File: src/rtl/bbc_pkg.sv
// Shared types, defaults and the hex display lookup
// for the up/down count monitor.
package bbc_pkg;

  localparam int CNT_W_DEF  = 4;
  localparam int WRAP_W_DEF = 8;

  typedef enum logic [1:0] {
    INIT,
    TRACK,
    FAULT
  } state_e;

  // Bit order {g,f,e,d,c,b,a}, active-high.
  localparam logic [6:0] SEG_ZERO = 7'b0111111;

  function automatic logic [6:0] hex7(input logic [3:0] v);
    logic [6:0] s;
    s = SEG_ZERO;
    case (v)
      4'h0: s = 7'b0111111;
      4'h1: s = 7'b0000110;
      4'h2: s = 7'b1011011;
      4'h3: s = 7'b1001111;
      4'h4: s = 7'b1100110;
      4'h5: s = 7'b1101101;
      4'h6: s = 7'b1111101;
      4'h7: s = 7'b0000111;
      4'h8: s = 7'b1111111;
      4'h9: s = 7'b1101111;
      4'hA: s = 7'b1110111;
      4'hB: s = 7'b1111100;
      4'hC: s = 7'b0111001;
      4'hD: s = 7'b1011110;
      4'hE: s = 7'b1111001;
      4'hF: s = 7'b1110001;
      default: s = SEG_ZERO;
    endcase
    return s;
  endfunction

endpackage

File: src/rtl/bbc_sat_counter.sv
// Saturating incrementer with synchronous clear.
// Ports: clk, reset, clr_i, inc_i -> cnt_o.
module bbc_sat_counter
  import bbc_pkg::*;
#(
  parameter int W = WRAP_W_DEF
) (
  input  logic         clk,
  input  logic         reset,
  input  logic         clr_i,
  input  logic         inc_i,
  output logic [W-1:0] cnt_o
);

  localparam logic [W-1:0] MAXV = '1;
  localparam logic [W-1:0] ONE  = W'(1);

  logic [W-1:0] cnt_q;
  logic [W-1:0] cnt_d;

  always_comb begin
    cnt_d = cnt_q;
    if (clr_i)
      cnt_d = '0;
    else if (inc_i && cnt_q != MAXV)
      cnt_d = cnt_q + ONE;
  end

  always_ff @(posedge clk) begin
    if (reset) cnt_q <= '0;
    else       cnt_q <= cnt_d;
  end

  assign cnt_o = cnt_q;

endmodule

File: src/rtl/bbc_count_monitor.sv
// Checks each count sample for a legal +/-1 step, tallies wraps,
// flags illegal steps, and drives a hex display of the last sample.
// Ports: clk, reset, count_i, dir_i, clr_i -> seg_o, up_wrap_o,
// down_wrap_o, up_wraps_o, down_wraps_o, fault_o, irq_o.
module bbc_count_monitor
  import bbc_pkg::*;
#(
  parameter int CNT_W  = CNT_W_DEF,
  parameter int WRAP_W = WRAP_W_DEF
) (
  input  logic              clk,
  input  logic              reset,
  input  logic [CNT_W-1:0]  count_i,
  input  logic              dir_i,
  input  logic              clr_i,
  output logic [6:0]        seg_o,
  output logic              up_wrap_o,
  output logic              down_wrap_o,
  output logic [WRAP_W-1:0] up_wraps_o,
  output logic [WRAP_W-1:0] down_wraps_o,
  output logic              fault_o,
  output logic              irq_o
);

  localparam logic [CNT_W-1:0] MAXV = '1;
  localparam logic [CNT_W-1:0] ONE  = CNT_W'(1);

  state_e           state_q;
  logic [CNT_W-1:0] prev_q;
  logic             dir_q;
  logic [6:0]       seg_q;
  logic             up_wrap_q;
  logic             down_wrap_q;
  logic             fault_q;
  logic             irq_q;

  logic [CNT_W-1:0] inc_v;
  logic [CNT_W-1:0] dec_v;
  logic             hold;
  logic             step_up;
  logic             step_dn;
  logic             in_track;
  logic             up_ev;
  logic             dn_ev;
  logic             bad;

  assign inc_v = prev_q + ONE;
  assign dec_v = prev_q - ONE;

  // dir_q is the direction the counter used to produce count_i.
  always_comb begin
    in_track = (state_q == TRACK);
    hold     = (count_i == prev_q);
    step_up  = dir_q && (count_i == inc_v);
    step_dn  = !dir_q && (count_i == dec_v);
    up_ev    = in_track && step_up && (prev_q == MAXV);
    dn_ev    = in_track && step_dn && (prev_q == '0);
    bad      = in_track && !(hold || step_up || step_dn);
  end

  always_ff @(posedge clk) begin
    if (reset) begin
      state_q     <= INIT;
      prev_q      <= '0;
      dir_q       <= 1'b0;
      seg_q       <= SEG_ZERO;
      up_wrap_q   <= 1'b0;
      down_wrap_q <= 1'b0;
      fault_q     <= 1'b0;
      irq_q       <= 1'b0;
    end else begin
      prev_q      <= count_i;
      dir_q       <= dir_i;
      seg_q       <= hex7(4'(count_i));
      up_wrap_q   <= 1'b0;
      down_wrap_q <= 1'b0;
      irq_q       <= 1'b0;
      if (clr_i) begin
        state_q <= INIT;
        fault_q <= 1'b0;
      end else begin
        unique case (state_q)
          INIT: state_q <= TRACK;
          TRACK: begin
            up_wrap_q   <= up_ev;
            down_wrap_q <= dn_ev;
            if (bad) begin
              state_q <= FAULT;
              fault_q <= 1'b1;
              irq_q   <= 1'b1;
            end
          end
          default: state_q <= FAULT;
        endcase
      end
    end
  end

  bbc_sat_counter #(.W(WRAP_W)) u_up_tally (
    .clk   (clk),
    .reset (reset),
    .clr_i (clr_i),
    .inc_i (up_ev && !clr_i),
    .cnt_o (up_wraps_o)
  );

  bbc_sat_counter #(.W(WRAP_W)) u_dn_tally (
    .clk   (clk),
    .reset (reset),
    .clr_i (clr_i),
    .inc_i (dn_ev && !clr_i),
    .cnt_o (down_wraps_o)
  );

  assign seg_o       = seg_q;
  assign up_wrap_o   = up_wrap_q;
  assign down_wrap_o = down_wrap_q;
  assign fault_o     = fault_q;
  assign irq_o       = irq_q;

endmodule

File: config.mk
export PLATFORM = asap7
export DESIGN_NAME = bbc_count_monitor
export DESIGN_NICKNAME = d
export VERILOG_FILES = /design/src/rtl/bbc_pkg.sv /design/src/rtl/bbc_sat_counter.sv /design/src/rtl/bbc_count_monitor.sv
export SDC_FILE = /design/constraint.sdc
export NUM_CORES = 1
export LEC_CHECK = 0
export BUFFER_PORTS_ARGS = -buffer_cell BUFx2_ASAP7_75t_R
export CAP_MARGIN = 40
export CORE_AREA = 0.5 0.5 11.6 6.3
export CORNER = BC
export DETAILED_ROUTE_END_ITERATION = 16
export DIE_AREA = 0 0 12.1 6.8
export PLACE_DENSITY = 0.71
export SETUP_SLACK_MARGIN = 15.0
export SYNTH_ARGS = -nofsm -noshare
export SYNTH_HDL_FRONTEND = slang
export SYNTH_SLANG_ARGS = --single-unit
File: constraint.sdc
# times in ps, capacitances in fF
create_clock -name clk -period 519 [get_ports clk]
set_clock_uncertainty 20 [all_clocks]
set_input_delay 155.7 -clock clk [delete_from_list [all_inputs] [get_ports clk]]
set_output_delay 155.7 -clock clk [all_outputs]
set_load 10 [all_outputs]
# Yosys cells after proc, flatten, opt, wreduce, memory -nomap -nowiden
# Memory sizes are Yosys's and may differ from the RTL's. A register that Yosys moved wholly into a read port is not among the register bits.
# Index checks and enable logic that the tools add are counted.
word_totals:
  regBits: 27
  mem_bits_ro: 112
  input_bits: 8
  out_inout_bits: 27
  n_memories: 1
classes:
  addsub: 4
  n_eq_ne: 8
  n_mux: 3
  bitwise_logic: 1
  reduce_logical: 21
memory_table:
  columns: ["memory", "depth", "width", "read_ports", "rd_clocked_by_memory_dff", "write_ports", "line_no", "text"]
  rows:
  - ["(no name shown)", 16, 7, 1, 1, 0, "bbc_pkg.sv:20", "case (v)"]
op_table:
  columns: ["operator", "count"]
  rows:
  - ["adder 8 x 1 -> 8 bit (second input constant)", 2]
  - ["inequality test 8 bit (second input constant)", 2]
  - ["== test 4 bit", 3]
  - ["logical AND 1 bit", 11]
  - ["adder 4 x 1 -> 4 bit (second input constant)", 1]
  - ["== test 4 bit (second input constant)", 1]
  - ["logical NOT 4 bit", 1]
  - ["one-hot mux 2 bit (2 select lines)", 1]
  - ["subtractor 4 x 1 -> 4 bit (second input constant)", 1]
  - ["logical NOT 1 bit", 3]
  - ["OR reduction 3 bit", 1]
  - ["== test 2 x 1 -> 1 bit (second input constant)", 1]
  - ["logical NOT 2 bit", 1]
  - ["logical OR 1 bit", 2]
  - ["two-way mux 2 bit", 1]
  - ["inequality test 2 x 1 -> 1 bit (second input constant)", 1]
  - ["AND reduction 2 bit", 1]
  - ["OR reduction 2 bit", 1]
  - ["two-way mux 1 bit", 1]
  - ["NOT 1 bit", 1]

# Longest topological paths before layout
logic_depth:
  depth_word: 9
  depth_mapped: 8

# By module
# From an unflattened synthesis, not the netlist that was laid out.
hier_totals:
  hier_cells: 213
  hier_area_um2: 26.302
modules_own_cells:
  columns: ["module", "n_inst", "cells_per_inst", "area_each_um2", "seq_area_each_um2"]
  rows:
  - ["bbc_count_monitor", 1, 129, 15.630, 5.249]
  - ["bbc_sat_counter", 2, 42, 5.336, 2.333]

# Least setup slack after synthesis
# OpenSTA, ideal clock, no wires.
synth_timing:
  kind: "in2reg"
  start: "input count_i[3]"
  end: "register u_up_tally.cnt_q[5], in the netlist u_up_tally.cnt_o[5]"
  arrival_time_ps: 300.1
  t_required_ps: 483.8
  slack_ps: 183.7
  stages: 7
  path_cell_list: "XOR2x2 -> AOI21x1 -> OR3x1 -> OR4x2 -> BUFx6f -> OAI21x1 -> AND3x2"
synth_via:
  elab_chain_cells: 6
synth_rtl:
  columns: ["element", "line_no", "text"]
  rows:
  - ["start: declaration", "bbc_count_monitor.sv:13", "input logic [CNT_W-1:0] count_i,"]
  - ["== test 4 bit", "bbc_count_monitor.sv:54", "step_up = dir_q && (count_i == inc_v);"]
  - ["logical AND 1 bit", "bbc_count_monitor.sv:54", null]
  - ["logical AND 1 bit (2 in series)", "bbc_count_monitor.sv:56", "up_ev = in_track && step_up && (prev_q == MAXV);"]
  - ["logical AND 1 bit", "bbc_count_monitor.sv:103", ".inc_i (up_ev && !clr_i),"]
  - ["logical AND 1 bit", "bbc_sat_counter.sv:25", "else if (inc_i && cnt_q != MAXV)"]
  - ["end signal: assignment", "bbc_sat_counter.sv:31", "else cnt_q <= cnt_d;"]
  - ["end: declaration", "bbc_sat_counter.sv:18", "logic [W-1:0] cnt_q;"]
# No other way between the ends.
# A chain may end at the register's enable or synchronous reset.

# Worst setup path in the final report
layout_timing:
  start: "input count_i[3]"
  end: "register u_dn_tally.cnt_q[1], in the netlist u_dn_tally.cnt_o[1]"
layout_via:
  elab_chain_cells: 6
layout_rtl:
  columns: ["element", "line_no", "text"]
  rows:
  - ["== test 4 bit", "bbc_count_monitor.sv:55", "step_dn = !dir_q && (count_i == dec_v);"]
  - ["logical AND 1 bit", "bbc_count_monitor.sv:55", null]
  - ["logical AND 1 bit (2 in series)", "bbc_count_monitor.sv:57", "dn_ev = in_track && step_dn && (prev_q == '0);"]
  - ["logical AND 1 bit", "bbc_count_monitor.sv:111", ".inc_i (dn_ev && !clr_i),"]
  - ["logical AND 1 bit", "bbc_sat_counter.sv:25", null]
  - ["end signal: assignment", "bbc_sat_counter.sv:31", null]
  - ["end: declaration", "bbc_sat_counter.sv:18", null]
# No other way between the ends.

==> flow_summary.ini <==
[outcome]
outcome = finished, final reports clean

[clocking]
cts_buffer_depth = 2
numCtsBuffers = 5
postCtsSetupRepairBufs = 0
root_buffer = BUFx4
postCtsHoldBufs = 0
cts_tree = built
path_clk_slew_ps = 17
clock_latency_ps = 41
cts_sinks = 34
ctsResizeCount = 0
cts-htree-levels = 2

[worst_hold_path]
hold_class = reg2reg

[sta]
fmax_ghz = 2.93
holdWs_ps = 17.3
finalMaxSlewViolations = 0
max_slew_margin_pct = 76.8
fin_crit_sh_pct = 65.8
tightest_slew_ps = 74.2
fin_crit_ps = 341
worst_slack_ps = 178
setup_viol = 0
final_hold_viol_count = 0
rsz0062_at_grt = no
setup_tns_ps = 0

[power]
pwr_density_cell_nw_per_um2 = 7950
irDropWorstVdd_uv = 3400
p_leak_nw = 18.5
power_mw = 0.237

[cells_and_area]
diodes = 0
final_cells = 282
stdcell_area_sq_um = 29.8
multiInputGateArea_sq_um = 13.2
final_util_pct = 47.7
fin_nets = 247
synthToLayoutAreaGrowth_pct = 14.7
final_layout_size_suffix_gt1_share_pct = 35.4
fillers = 335
area.sequential_sq_um = 9.91

[die]
core-area_sq_um = 62.5
row_count = 21
initial_core_util_pct = 41.5
io_pins = 35
die-area_sq_um = 82.3
die_w_um = 12.1
die_y_um = 6.80

[synth]
ys_types = 31
synthCells = 210
synthArstFlopShare_pct = 0
syn_avg_cell_area_sq_um = 0.124
synth_flop_cell = DFFHQNx1
ys_seq_area_share_pct = 38.2
synthesis.nets = 218
synth_seq_cells = 34
synth_warnings = 1
synth_area_sq_um = 26.0

[critical_path]
cp.required_ps = 530
crit_type = in2reg
cp_num_buf_inv = 1
crit_path_frequent_cell = OR3x1
cp_slowest_cell = OR3x1
cpPeakStageDelay_ps = 48
worstPathMaxFanout = 13
worst_ep_arrival_time_ps = 352
crit_chain = BUFx2 -> XOR2x2 -> NOR2x1 -> OR4x1 -> OR3x1 -> OR3x1 -> AOI21x1
critPathLaunchType = primary input
critPathTopFamily = simple AND/OR/NAND/NOR gates
end_kind = flop

[global_routing]
gr-usage-all-layers_pct = 7.03
grt_pass1_wl_um = 718
first_global_vias = 1605
grt_max_degree = 17
gr-total-overflow = 0

[routing]
wirelength_um = 440
antenna_left = 0
wire_per_inst_um = 1.56
drcViolationCount = 0
routed-via-count = 1826
drt-pass1-iter-count = 3
vias_per_cell = 6.48
drt-initial-drc-count = 38

[place]
gp_congestion = 0.537
dp_slack_ps = 133
post_dp_cell_area_sq_um = 28.5
portBuffers = 34
post-place-cells = 274
place_hpwl_um = 331

[run]
drv_cap = 0
## routing by layer
metal	global-route usage (%)	routed length, um
M3	11.6	178
M7	0	0
M4	3.12	42
M5	1.95	8
M2	17.8	210
M6	0	0
## cell usage in the layout (no fill, tap or decap)
cell / synthesis / routed
INVx1: 38 / 38
DFFHQNx1: 34 / 34
BUFx2: 7 / 34
OR3x1: 19 / 19
OAI21x1: 13 / 13
OR2x2: 11 / 11
OA211x2: 9 / 9
OR4x1: 8 / 8
AND2x2: 8 / 8
NAND2x1: 7 / 7
AOI21x1: 7 / 7
NOR2x1: 6 / 6
AO21x1: 5 / 5
BUFx4: 0 / 5
AND3x1: 4 / 4
AND3x2: 4 / 4
XOR2x2: 3 / 3
AND4x1: 3 / 3
OA21x2: 3 / 3
AND5x1: 3 / 3
NOR3x1: 2 / 2
OR5x1: 2 / 2
XNOR2x2: 2 / 2
AOI22x1: 1 / 1
XNOR2x1: 1 / 1
OA22x2: 1 / 1
AO221x1: 1 / 1
NAND3x1: 1 / 1
MAJx2: 1 / 1
OR4x2: 1 / 1
BUFx24: 0 / 1
BUFx4f: 0 / 1
BUFx12: 0 / 1
## final timing paths
kind / slack, ps / start / cells past startpoint / to
setup / recovery: 178 / count_i[3] / 7 / u_dn_tally.cnt_o[1]
hold / removal: 17 / fault_o / 1 / fault_o
setup reg to reg: 268 / prev_q[1] / 6 / u_up_tally.cnt_o[0]
hold reg to reg: 17 / fault_o / 1 / fault_o
## cell families (layout without fill, tap and decap cells)
family | count (synthesis) | count (layout) | synth area share (%)
adders and majority gates | 1 | 1 | 0.506
buffers and inverters | 50 | 80 | 11.0
and+or+nand+nor | 79 | 79 | 29.0
xor gates and xnor gates | 6 | 6 | 3.76
AOI/OAI and AO/OA | 40 | 40 | 17.6
DFF | 34 | 34 | 38.2
## cell usage after synthesis (2+ instances only)
cell | number | share of area, %
INVx1 | 38 | 6.4
NOR3x1 | 2 | 1.2
AND3x2 | 4 | 1.6
NAND2x1 | 7 | 2.4
OR4x1 | 8 | 3.1
BUFx2 | 7 | 2.0
BUFx6f | 4 | 2.2
AND4x1 | 3 | 1.2
OAI21x1 | 13 | 5.8
XNOR2x2 | 2 | 1.2
OA21x2 | 3 | 1.2
OR2x2 | 11 | 3.7
AND2x2 | 8 | 2.7
AND3x1 | 4 | 1.3
AO21x1 | 5 | 1.7
OR5x1 | 2 | 0.90
AND5x1 | 3 | 1.3
AOI21x1 | 7 | 3.1
DFFHQNx1 | 34 | 38
OR3x1 | 19 | 6.4
XOR2x2 | 3 | 1.9
NOR2x1 | 6 | 2.0
OA211x2 | 9 | 4.0
## sequential cells by signal, summed over array words and instances, names as in the netlist
| name | flops |
|---|---|
| dir_q | 1 |
| down_wrap_o | 1 |
| fault_o | 1 |
| irq_o | 1 |
| prev_q | 4 |
| seg_o | 7 |
| state_q | 2 |
| u_dn_tally.cnt_o | 8 |
| u_up_tally.cnt_o | 8 |
| up_wrap_o | 1 |
## layout make-up
cell class	instances	share of cell area, %
multi-input cells	126	44.3
flip-flops and latches	34	33.3
repair buffers	34	8.33
inverters	38	5.58
clock buffers	8	4.36
well taps	42	4.11
## worst register-to-register path: stages (launching register included)
cell      delay (ps)
DFFHQNx1          56
XOR2x2            37
OR3x1             23
AO21x1            19
OR4x2             48
XNOR2x2           29
AND2x2            14
## where the power goes
group	internal, mW	switching (mW)
clock network	0.0662	0.0360
registers	0.101	0.00238
logic	0.0123	0.0189
Note: power is estimated with default switching activity, not from simulation.
